===== src/rtl/bsk_led_stretch.sv =====
// LED pulse stretcher: each of 32 command flags stays lit for HOLD prescaled
// ticks after it drops; iTest forces every output on without disturbing the holds.

module bsk_led_stretch_ch #(
  parameter int HOLD = 4,
  parameter int CW   = 3
) (
  input  logic clk,
  input  logic rst_n,
  input  logic cmd,
  input  logic tick,
  input  logic test,
  output logic led
);
  logic [CW-1:0] cnt, cnt_nxt;

  // Reload beats decrement so a command on a tick edge restarts the full hold.
  always_comb begin
    cnt_nxt = cnt;
    if (cmd)
      cnt_nxt = CW'(HOLD);
    else if (tick && cnt != '0)
      cnt_nxt = cnt - CW'(1);
  end

  always_ff @(posedge clk or negedge rst_n) begin
    if (!rst_n) begin
      cnt <= '0;
      led <= 1'b0;
    end else begin
      cnt <= cnt_nxt;
      led <= (cnt_nxt != '0) | test;
    end
  end
endmodule

module bsk_led_stretch #(
  parameter int PRESCALE = 1000,
  parameter int HOLD     = 4
) (
  input  logic        clk,
  input  logic        iRst_n,
  input  logic [15:0] iCmdPrd,
  input  logic [15:0] iCmdPrm,
  input  logic        iTest,
  output logic [15:0] oLedPrd,
  output logic [15:0] oLedPrm
);
  localparam int NUM_LANES = 32;
  localparam int CW = $clog2(HOLD + 1);
  localparam int PW = (PRESCALE > 1) ? $clog2(PRESCALE) : 1;

  logic [PW-1:0]        pre;
  logic                 tick;
  logic [NUM_LANES-1:0] cmd;
  logic [NUM_LANES-1:0] led;

  // With PRESCALE=1 the counter sits at 0 and the compare is always true.
  assign tick = (pre == PW'(PRESCALE - 1));

  always_ff @(posedge clk or negedge iRst_n) begin
    if (!iRst_n) pre <= '0;
    else         pre <= tick ? '0 : pre + PW'(1);
  end

  assign cmd = {iCmdPrm, iCmdPrd};

  for (genvar i = 0; i < NUM_LANES; i++) begin : g_ch
    bsk_led_stretch_ch #(.HOLD(HOLD), .CW(CW)) u_ch (
      .clk  (clk),
      .rst_n(iRst_n),
      .cmd  (cmd[i]),
      .tick (tick),
      .test (iTest),
      .led  (led[i])
    );
  end

  assign oLedPrd = led[15:0];
  assign oLedPrm = led[31:16];
endmodule


===== config.mk =====
export PLATFORM = ihp-sg13g2
export DESIGN_NAME = bsk_led_stretch
export DESIGN_NICKNAME = d
export VERILOG_FILES = /design/src/rtl/bsk_led_stretch.sv
export SDC_FILE = /design/constraint.sdc
export NUM_CORES = 1
export LEC_CHECK = 0
export BUFFER_PORTS_ARGS = -buffer_cell sg13g2_buf_4
export CAP_MARGIN = 20
export CORE_MARGIN = 20
export CORE_UTILIZATION = 45
export CTS_BUF_LIST = sg13g2_buf_4 sg13g2_buf_8
export CTS_CLUSTER_SIZE = 8
export DETAILED_ROUTE_END_ITERATION = 12
export PLACE_DENSITY = 0.65
export SETUP_SLACK_MARGIN = 0.4
export SLEW_MARGIN = 5
export SYNTH_ARGS = -nofsm -noshare
export SYNTH_HDL_FRONTEND = slang
export SYNTH_SLANG_ARGS = --single-unit
export TNS_END_PERCENT = 1

===== constraint.sdc =====
create_clock -name clk -period 1.5 [get_ports clk]
set_clock_uncertainty 0.15 [all_clocks]
set_input_delay 0.075 -clock clk [delete_from_list [all_inputs] [get_ports clk]]
set_output_delay 0.075 -clock clk [all_outputs]
set_load 0.005 [all_outputs]

======== After elaboration in Yosys (flattened, before gate mapping) ========
Index checks and enable logic that the tools add are counted.
cells by class
  reduce and logical (&&, ||, !) cells .... 96
  mux-type cells .......................... 65
  bitwise operators ....................... 32
  equal/unequal tests ..................... 1
  add/sub/neg operators ................... 33
operator list
  operator                                                             count
  3-bit two-way mux                                                    64
  3-bit nonzero test                                                   64
  3-bit by 1-bit subtractor with 3-bit output (second input constant)  32
  1-bit logical AND                                                    32
  1-bit bitwise OR                                                     32
  10-bit by 1-bit adder with 10-bit output (second input constant)     1
  10-bit == test (second input constant)                               1
  10-bit two-way mux                                                   1
storage, ports and cells
  register bits after elaboration ......... 138
  bits of input ports ..................... 35

======== Longest topological paths before layout ========
Gate-level depths: netlist of the first run.
  word-level depth ........................ 6
  depth in mapped cells ................... 8

======== Cells and area by module ========
Synthesis of the first run repeated with hierarchy kept, for this count alone.
unflattened totals
  cells, all modules ...................... 570
  area total of the unflattened synthesis .. 10884.6 µm²
by module, submodules not included
  module              times used  seq. area each (µm²)  cells each  area each (µm²)
  bsk_led_stretch_ch  32          196.0                 16          310.3
  bsk_led_stretch     1           489.9                 58          956.2

======== Least setup slack after synthesis of the first run ========
No wires, ideal clock.
  path kind ............................... reg-to-reg
  from .................................... register pre[0]
  to ...................................... register g_ch[0].u_ch.cnt[0]
  setup slack ............................. 0.259 ns
  required time ........................... 1.230 ns
  library setup time ...................... 0.120 ns
  clock period less this slack ............ 1.241 ns
  stages on the path, launching flop included .. 9
  path buffers ............................ 4
  data arrival time ....................... 0.971 ns
  path through ............................ dfrbpq_1 -> and3_1 -> buf_8 -> nand4_1 -> buf_4 -> buf_16 -> buf_8 -> or3_1 -> a21oi_2
between the ends
  cells in the longest elaborated chain, start to end .. 4
ends and longest elaborated chain
  element                      line  RTL
  start, declared              53    logic [PW-1:0] pre;
  start signal, assigned       63    else pre <= tick ? '0 : pre + PW'(1);
  10-bit == test               59    assign tick = (pre == PW'(PRESCALE - 1));
  1-bit logical AND            22    else if (tick && cnt != '0)
  3-bit two-way mux            22
  3-bit two-way mux            20    if (cmd)
  via g_ch[0].u_ch.cnt_nxt[0]  15    logic [CW-1:0] cnt, cnt_nxt;
  end signal, assigned         31    cnt <= cnt_nxt;
  end, declared                15
The timed path passes the listed nets, and every way through them passes these cells.

======== Final worst setup path of the first run ========
  from .................................... register pre[6]
  to ...................................... register g_ch[7].u_ch.cnt[1]
between the ends
  cells in the longest elaborated chain, start to end .. 4
ends and longest elaborated chain
  element                      line
  10-bit == test               59
  1-bit logical AND            22
  3-bit two-way mux            22
  3-bit two-way mux            20
  via g_ch[7].u_ch.cnt_nxt[1]  15
  end signal, assigned         31
  end, declared                15
The timed path passes the listed nets, and every way through them passes these cells.

==> reports/metrics.cfg, run 1 <==
[run_status]
outcome = complete, but fails checks
failed_checks = fanout limit

[layout]
most-common-layout-cells = sg13g2_dfrbpq_1 (131), sg13g2_inv_1 (78), sg13g2_buf_4 (70), sg13g2_nor2_1 (66), sg13g2_o21ai_1 (65)
most_common_library_cell_in_the_layout_ignoring_fill_and_taps = sg13g2_dfrbpq_1
fillerInstances = 1285
ff_latch_area_um2 = 6770
total_area_of_multi_input_combinational_cells_um2 = 4020
area_growth_pct = 26.1
drive_gt1_share_pct = 24.4
final_nets = 863
diodes = 0

[critical_path]
worst_setup_path_end_kind = flop
crit_fanout = 7
critPathRequiredTime_ps = 1530
worstSetupPathType = flop to flop
worst-endpoint-arrival_ps = 1400
start_kind = flop

[sta]
drv_fanout = 1
timing_max_transition_violations_final = 0
tightest_slew_ps = 236
rsz0062_at_grt = true
setup_viol = 0
final.setup.tns_ps = 0
maxSlewHeadroom_pct = 90.6
max_freq_ghz = 0.726
final_hold_viol_count = 0
layout_worst_path_cycle_share_pct = 91.8
finalCriticalPeriod_ps = 1380

[routing]
route.vias.total = 4968
vias_per_cell = 5.94
wl_per_cell_um = 23.8
drtPass1Iterations = 4
totalWireLength_um = 19900
ant_nets = 0
remaining_drc_errors = 0
drt_iter0_drc = 198

[die]
die_area_um2 = 40800
dieWidth_um = 202
die_h_um = 202
boundaryPins = 67
core_area_um2 = 25700
num_tap_cells = 0
rows = 42
initial_utilization_pct = 45.9

[global_routing]
grt_use_metal3_pct = 9.64
global_route_wire_length_before_repair_um = 32000
grt_antenna_before_repair = 0
grt_pass1_vias = 5080
grt_start_max_net_pins = 17
global_route.usage.metal4_pct = 0.0215
grt_busiest_layer = Metal2
grt-ovfl-total = 0
grt_util_metal2_pct = 17.7
grt.total_usage_pct = 6.60

[clocking]
clock_path_buffers = 3
clkLatencyLatePin_ps = 300
tritoncts = built
numClockSinks = 138
tritoncts.num_buffers = 49
cts.reportedPaths.clkPinSlew_ps = 20
cts_max_level = 5
cts_root_buffer = sg13g2_buf_8

[placed_design]
place.gp.congestion = 0.514
post-dp-hpwl_um = 14100
port_buffers = 66

[pwr]
total_leakage_power_nw = 802
finalPower_mw = 8.53
sw_frac_of_total_pct = 15.1
powerDensity_nw_per_um2 = 573
max-vdd-ir-drop_uv = 5970
power_report.internal_total_mw = 7.24
net-switching-power_mw = 1.28
combinational_power_share_pct = 2.6
share_seq_of_total_power_pct = 55.4
pwr-share-clk_pct = 41.9

[min_path]
timing.hold.worst.class = primary input to flop

[synth]
synth_area_um2 = 11800
synthesis.nets = 685
number_of_distinct_library_cells_after_synthesis = 29
postSynthRegisterBits = 138
synth_area_per_cell_um2 = 18.2
synth_seq_area_share_pct = 57.3
ys.warnings.count = 1
postSynthCellCount = 650

[flow_run]
cap_violations = 0

[timing repair]
action | 4_1_cts | 5_1_grt
hold buffers | 34 | 0
endpoints found under the setup margin | 133 | 134
hold endpoints to repair | 139 | 0
pin swaps | 11 | 12
gates resized for setup | 26 | 14
setup buffers | 13 | 7
[layer usage]
metal	share of wire (%)	routed length [um]	vias up
Metal1	-	-	2673
Metal2	58	11500	2223
Metal3	41	8140	72
Metal4	1.4	276	0
Metal5	0	0	-
[final timing paths]
path,start,to,slack [ps],cells after the start
max in group asynchronous,iRst_n,g_ch[3].u_ch.cnt[1],500,4
worst max-delay path,pre[6],g_ch[7].u_ch.cnt[1],120,7
worst min-delay path,iCmdPrd[5],g_ch[5].u_ch.cnt[0],130,3
worst min register to register,pre[9],pre[9],160,2
worst max register to register,pre[6],g_ch[7].u_ch.cnt[1],120,7
min in group asynchronous,iRst_n,g_ch[12].u_ch.led,210,2
[registers in the layout (all words and copies together), names as in the netlist]
register       count
g_ch.u_ch.cnt     96
g_ch.u_ch.led     32
pre               10
[cell type report]
class / count / area share (%)
Sequential cell: 138 / 45.5
Multi-Input combinational cell: 387 / 27.0
Timing Repair Buffer: 185 / 16.8
Clock buffer: 49 / 7.77
Inverter: 67 / 2.45
Clock inverter: 11 / 0.402
[power groups by stage]
stage | clock network, mW | logic, mW | registers, mW
after floorplan | 0 | 0.0253 | 4.76
after global placement | 0 | 0.166 | 4.76
after detailed placement | 0 | 0.172 | 4.76
after CTS | 3.62 | 0.228 | 4.73
after global routing | 3.80 | 0.246 | 4.72
final | 3.58 | 0.225 | 4.73
[stage by stage]
stage | cells | hold WS, ps | setup WS (ps) | instance area, um^2 | util [%]
2_1_floorplan | 650 | -25.1 | 296 | 11800 | -
3_3_place_gp | 723 | 61.2 | 70.0 | 12700 | 49.3
3_5_place_dp | 723 | 63.0 | 55.3 | 12700 | 49.3
4_1_cts | 830 | 107 | 132 | 14700 | 57.3
5_1_grt | 837 | 98.9 | 53.0 | 14900 | 57.9
6_report | 837 | 125 | 122 | 14900 | 57.9
[cell usage after synthesis, drive strengths merged]
| cell | count | area (um^2) |
|---|---|---|
| a22oi | 1 | 10.8 |
| xnor2 | 3 | 43.5 |
| nand2b | 2 | 18.1 |
| buf | 58 | 677 |
| mux2 | 1 | 18.1 |
| or3 | 32 | 406 |
| and4 | 1 | 14.5 |
| a21oi | 69 | 713 |
| and2 | 3 | 27.2 |
| nor3 | 33 | 532 |
| nor2 | 66 | 479 |
| or4 | 32 | 464 |
| o21ai | 65 | 590 |
| nand2 | 34 | 247 |
| and3 | 2 | 25.4 |
| nand4 | 2 | 21.8 |
| nand3 | 35 | 318 |
| xor2 | 1 | 14.5 |
| a21o | 2 | 25.4 |
| nor4 | 1 | 10.9 |
| inv | 67 | 365 |
| nor2b | 2 | 18.1 |
| dfrbpq | 138 | 6760 |
[critical path, cell delays in order (launching register included)]
cell             delay [ps]
sg13g2_dfrbpq_2         190
sg13g2_and3_2           160
sg13g2_nand4_1          180
sg13g2_buf_8            150
sg13g2_buf_16            80
sg13g2_buf_4             90
sg13g2_or4_1            160
sg13g2_a21oi_1           80
[kinds of logic (layout without fill, tap and decap cells)]
kind of cell              Yosys count  count (layout)  share of synthesized area [%]
DFF                               138             138                           57.3
AOI/OAI and AO/OA                 137             137                           11.3
buffers and inverters             125             312                           8.83
muxes                               1               1                          0.154
xor gates and xnor gates            4               4                          0.492
and+or+nand+nor                   245             245                           21.9
Note: power is estimated with default switching activity, not from simulation.
==> inputs of run 2 (changes only) <==
Settings changed: CORE_MARGIN 20 to unset.
==> reports/metrics.cfg, run 2 (same netlist as run 1, synthesis figures left out) <==
[run_status]
failed_checks = fanout limit
outcome = complete, but fails checks

[routing]
remaining_drc_errors = 0  ; unchanged
totalWireLength_um = 20100  ; +0.94%
ant_nets = 0  ; unchanged
drt_iter0_drc = 269  ; +36%
metal3_wirelength_um = 8140  ; about the same
wl_metal4_um = 492  ; +78%
drtPass1Iterations = 5  ; +1
route.vias.total = 5060  ; +1.9%
vias_per_cell = 6.07  ; +2.3%
metal2_length_um = 11400  ; -0.26%
wl_per_cell_um = 24.1  ; +1.4%

[critical_path]
worstSetupPathType = flop to flop
crit_family = simple AND/OR/NAND/NOR gates
worst_path_largest_cell_delay_ps = 190  ; about the same
crit_chain = nor2b_2, nand4_1, buf_2, buf_8, buf_4, or4_1, a21oi_1
worst-endpoint-arrival_ps = 1400  ; about the same
crit_fanout = 6  ; -1
worst_setup_path_end_kind = flop
start_kind = flop
critPathRequiredTime_ps = 1530  ; about the same
crit_path_top_delay_cell = sg13g2_dfrbpq_2
crit_buf_inv = 3  ; unchanged

[die]
initial_utilization_pct = 46.1  ; +0.14 points
boundaryPins = 67  ; unchanged
die_h_um = 197  ; -2.5%
num_tap_cells = 0  ; unchanged
dieWidth_um = 197  ; -2.5%
die_area_um2 = 38800  ; -4.9%
core_area_um2 = 25600  ; -0.30%
rows = 42  ; unchanged

[global_routing]
global_route_wire_length_before_repair_um = 32900  ; +2.9%
grt.total_usage_pct = 7.09  ; +0.48 points
grt-ovfl-total = 0  ; unchanged
grt_util_metal2_pct = 18.6  ; +0.96 points
global_route.usage.metal4_pct = 0.114  ; +0.093 points
grt_pass1_vias = 5303  ; +4.4%
grt_use_metal3_pct = 10.5  ; +0.86 points
grt_busiest_layer = Metal2
grt_start_max_net_pins = 17  ; unchanged
grt_antenna_before_repair = 0  ; unchanged

[sta]
final_hold_viol_count = 0  ; unchanged
fin_worst_hold_slack_ps = 125  ; +0.222 ps
tightest_slew_ps = 241  ; +5.57 ps
setup_viol = 0  ; unchanged
maxSlewHeadroom_pct = 90.4  ; -0.22 points
rsz0062_at_grt = true
layout_worst_path_cycle_share_pct = 91.5  ; -0.35 points
final.setup.tns_ps = 0  ; unchanged
max_freq_ghz = 0.729  ; +0.38%
timing_max_transition_violations_final = 0  ; unchanged
timing.final.ws_setup_ps = 128  ; +5.19 ps
finalCriticalPeriod_ps = 1370  ; -5.19 ps
drv_fanout = 1  ; unchanged

[pwr]
max-vdd-ir-drop_uv = 12800  ; +110%
powerDensity_nw_per_um2 = 577  ; +0.70%
total_leakage_power_nw = 793  ; -1.1%

[layout]
count_of_non_filler_cells_in_the_finished_layout = 833  ; -0.48%
max_ffs_per_register = 96  ; unchanged
util_after_layout_pct = 58.0  ; about the same
diodes = 0  ; unchanged
reg_top3 = g_ch.u_ch.cnt (96), g_ch.u_ch.led (32), pre (10)
top_register = g_ch.u_ch.cnt
area_growth_pct = 25.8
final_nets = 859  ; -0.46%
most_common_library_cell_in_the_layout_ignoring_fill_and_taps = sg13g2_dfrbpq_1
most-common-layout-cells = sg13g2_dfrbpq_1 (131), sg13g2_inv_1 (78), sg13g2_buf_4 (78), sg13g2_nor2_1 (66), sg13g2_o21ai_1 (65)
drive_gt1_share_pct = 25.6  ; +1.2 points

[flow_run]
cap_violations = 0  ; unchanged

[placed_design]
post-dp-hpwl_um = 14000  ; -0.33%
detailedPlace.worstSlack_ps = 7.84  ; -47.5 ps
port_buffers = 66  ; unchanged
placed_cells_incl_taps = 724  ; +0.14%
place.gp.congestion = 0.475  ; -7.4%

[clocking]
clock_path_buffers = 3  ; unchanged
tritoncts = built
tritoncts.num_buffers = 49  ; unchanged
cts.reportedPaths.clkPinSlew_ps = 20  ; about the same
cts_root_buffer = sg13g2_buf_8
numClockSinks = 138  ; unchanged
clkLatencyLatePin_ps = 300  ; about the same
cts_max_level = 5  ; unchanged

[min_path]
timing.hold.worst.class = primary input to flop

-- run 2: changes by cell type in the layout (fill, tap and decap cells not counted) --
cell | before | now
sg13g2_dlygate4sd3_1 | 34 | 35
sg13g2_and4_1 | 0 | 1
sg13g2_and3_2 | 2 | 1
sg13g2_buf_1 | 58 | 42
sg13g2_buf_4 | 70 | 78
sg13g2_buf_8 | 55 | 62
sg13g2_and4_2 | 1 | 0
sg13g2_buf_16 | 6 | 1
sg13g2_and3_1 | 0 | 1
sg13g2_buf_2 | 11 | 12
-- run 2: layer usage --
layer | share of wire, % | vias up
Metal2 | 57 | 2309
Metal5 | 0 | -
Metal3 | 41 | 84
Metal4 | 2.4 | 0
Metal1 | - | 2667
-- run 2: stage by stage --
stage | power, mW | instance area, um^2
3_5_place_dp | 4.93 | 12600
5_1_grt | 8.82 | 14800
2_1_floorplan | 4.79 | 11800
6_report | 8.57 | 14800
4_1_cts | 8.62 | 14700
3_3_place_gp | 4.93 | 12600
-- run 2: power by group --
part           internal (mW)       switching [mW]  total [mW]
Sequential              4.73  0.00000000000000303        4.73
Combinational          0.115                0.114       0.230
Clock                   2.41                 1.20        3.61
-- run 2: layout make-up --
type,instances,area [um^2]
Timing Repair Buffer,181,2470
Clock buffer,49,1160
Sequential cell,138,6770
Multi-Input combinational cell,387,4020
Clock inverter,11,59.9
Fill cell,1306,10800
Inverter,67,365
-- run 2: final timing paths --
| path | startpoint | endpoint | slack [ps] | depth (start not counted) |
|---|---|---|---|---|
| max | pre[9] | g_ch[30].u_ch.cnt[1] | 130 | 7 |
| min | iCmdPrd[0] | g_ch[0].u_ch.cnt[0] | 130 | 3 |
| max reg2reg | pre[9] | g_ch[30].u_ch.cnt[1] | 130 | 7 |
| min reg2reg | pre[2] | pre[2] | 140 | 1 |
| max in group asynchronous | iRst_n | g_ch[29].u_ch.led | 460 | 4 |
| min in group asynchronous | iRst_n | g_ch[18].u_ch.cnt[1] | 300 | 3 |
-- run 2: timing repair --
| item | CTS | global route |
|---|---|---|
| setup buffers | 10 | 4 |
| hold endpoints to repair | 141 | 3 |
| resized for setup | 60 | 10 |
| hold buffers | 34 | 1 |
| endpoints found under the setup margin | 133 | 133 |
| pin swaps | 6 | 9 |
-- run 2: tightest hold or removal path, stage by stage --
cell and delay, ps:
sg13g2_dlygate4sd3_1 350, sg13g2_buf_4 100, sg13g2_a21oi_2 30
==> inputs of run 3 (changes only) <==
Settings changed: BUFFER_PORTS_ARGS -buffer_cell sg13g2_buf_4 to -buffer_cell sg13g2_buf_2.
==> reports/metrics.cfg, run 3 (same netlist as run 1, synthesis figures left out) <==
[run_status]
outcome = complete, but fails checks
failed_checks = fanout limit

[layout]
diodes = 0  ; unchanged
max_ffs_per_register = 96  ; unchanged
final_nets = 858  ; -0.12%
drive_gt1_share_pct = 23.6  ; -2.0 points
most-common-layout-cells = sg13g2_dfrbpq_1 (131), sg13g2_inv_1 (77), sg13g2_buf_2 (74), sg13g2_nor2_1 (66), sg13g2_o21ai_1 (65)
most_common_library_cell_in_the_layout_ignoring_fill_and_taps = sg13g2_dfrbpq_1
area_growth_pct = 20.6
reg_top3 = g_ch.u_ch.cnt (96), g_ch.u_ch.led (32), pre (10)
fillerInstances = 1336  ; +2.3%
top_register = g_ch.u_ch.cnt
count_of_non_filler_cells_in_the_finished_layout = 831  ; -0.24%

[critical_path]
start_kind = flop
worst_setup_path_end_kind = flop
crit_buf_inv = 2  ; -1
critPathRequiredTime_ps = 1530  ; about the same
worstSetupPathType = flop to flop
worst_path_largest_cell_delay_ps = 210  ; +20 ps
crit_chain = nor2b_2, nand4_1, buf_4, buf_2, or4_1, a21oi_1
crit_fanout = 8  ; +2
crit_family = simple AND/OR/NAND/NOR gates
crit_path_top_delay_cell = sg13g2_dfrbpq_2
worst-endpoint-arrival_ps = 1320  ; -80 ps

[pwr]
sw_frac_of_total_pct = 15.2  ; -0.17 points
power_report.internal_total_mw = 7.22  ; -0.36%
share_seq_of_total_power_pct = 55.5  ; +0.3 points
combinational_power_share_pct = 2.4  ; -0.3 points
total_leakage_power_nw = 819  ; +3.3%
pwr-share-clk_pct = 42.1  ; about the same
max-vdd-ir-drop_uv = 17600  ; +38%
powerDensity_nw_per_um2 = 599  ; +3.7%
net-switching-power_mw = 1.29  ; -1.7%

[sta]
final.setup.tns_ps = 0  ; unchanged
maxSlewHeadroom_pct = 90.3  ; -0.092 points
fin_worst_hold_slack_ps = 48.2  ; -77.2 ps
finalCriticalPeriod_ps = 1290  ; -82.6 ps
layout_worst_path_cycle_share_pct = 86.0  ; -5.5 points
timing_max_transition_violations_final = 0  ; unchanged
rsz0062_at_grt = true
final_hold_viol_count = 0  ; unchanged
max_freq_ghz = 0.775  ; +6.4%
setup_viol = 0  ; unchanged
tightest_slew_ps = 244  ; +2.32 ps
drv_fanout = 1  ; unchanged

[global_routing]
grt-ovfl-total = 0  ; unchanged
grt_start_max_net_pins = 17  ; unchanged
grt_antenna_before_repair = 0  ; unchanged
grt_pass1_vias = 5279  ; -0.45%
global_route_wire_length_before_repair_um = 33200  ; +0.63%
grt.total_usage_pct = 7.19  ; +0.10 points

[die]
num_tap_cells = 0  ; unchanged
die_area_um2 = 38800  ; unchanged
die_h_um = 197  ; unchanged
boundaryPins = 67  ; unchanged
core_area_um2 = 25600  ; unchanged
rows = 42  ; unchanged
dieWidth_um = 197  ; unchanged
initial_utilization_pct = 46.1  ; unchanged

[routing]
route.vias.total = 5114  ; +1.1%
ant_nets = 0  ; unchanged
remaining_drc_errors = 0  ; unchanged
wl_per_cell_um = 24.7  ; +2.4%
drt_iter0_drc = 284  ; +5.6%
drtPass1Iterations = 4  ; -1
totalWireLength_um = 20500  ; +2.2%
vias_per_cell = 6.15  ; +1.3%

[flow_run]
cap_violations = 0  ; unchanged

[placed_design]
place.gp.congestion = 0.473  ; -0.53%
placed_cells_incl_taps = 730  ; +0.83%
post-dp-hpwl_um = 14700  ; +5.0%
port_buffers = 66  ; unchanged

[clocking]
cts.reportedPaths.clkPinSlew_ps = 30  ; about the same
tritoncts.num_buffers = 49  ; unchanged
clkLatencyLatePin_ps = 300  ; about the same
tritoncts = built
cts_root_buffer = sg13g2_buf_8
numClockSinks = 138  ; unchanged
clock_path_buffers = 3  ; unchanged
cts_max_level = 5  ; unchanged

[min_path]
timing.hold.worst.class = primary input to async pin

run 3: cell type report:
class                      instances  area [um^2]  share of cell area [%]
multi-input combinational        387         4010                    28.2
clock buffer                      49         1160                    8.12
clock inverter                    10         54.4                   0.383
timing repair buffer             180         1870                    13.1
inverter                          67          365                    2.56
sequential                       138         6770                    47.6
run 3: worst paths after layout:
check | from | end | slack, ps | depth (start not counted)
max | pre[5] | g_ch[0].u_ch.cnt[1] | 210 | 6
min | iRst_n | g_ch[10].u_ch.led | 50 | 2
max reg2reg | pre[5] | g_ch[0].u_ch.cnt[1] | 210 | 6
min reg2reg | pre[9] | pre[9] | 160 | 2
max in group asynchronous | iRst_n | g_ch[1].u_ch.cnt[1] | 800 | 3
min in group clk | iCmdPrd[10] | g_ch[10].u_ch.cnt[0] | 120 | 3
run 3: through the flow:
step / power [mW] / util [%] / worst slack (ps) / area [um^2]
6_report: 8.52 / 55.6 / 210 / 14200
5_1_grt: 8.74 / 55.6 / 124 / 14200
4_1_cts: 8.56 / 55.6 / 232 / 14200
3_5_place_dp: 4.91 / 47.9 / 75.3 / 12300
3_3_place_gp: 4.91 / 47.9 / 139 / 12300
2_1_floorplan: 4.79 / - / 296 / 11800
run 3: power groups by stage:
stage / clock network (mW) / logic [mW] / registers [mW]
after detailed placement: 0 / 0.154 / 4.76
after global routing: 3.79 / 0.227 / 4.72
after global placement: 0 / 0.149 / 4.76
after CTS: 3.62 / 0.208 / 4.73
final: 3.59 / 0.205 / 4.73
after floorplan: 0 / 0.0253 / 4.76
run 3: per-layer routing:
metal   track usage, %  share of wire, %  routed length [um]
Metal2            19.1                57               11700
Metal3            10.6                41                8430
Metal4               0               1.9                 391
Metal5               0                 0                   0
run 3: what timing repair did:
item                                   CTS  global route
resized for setup                       38             0
endpoints found under the hold margin  128             0
pin swaps                                7             1
setup buffers                            9             0
setup endpoints to repair              132           133
gates cloned                             0             0
hold buffers                            33             0
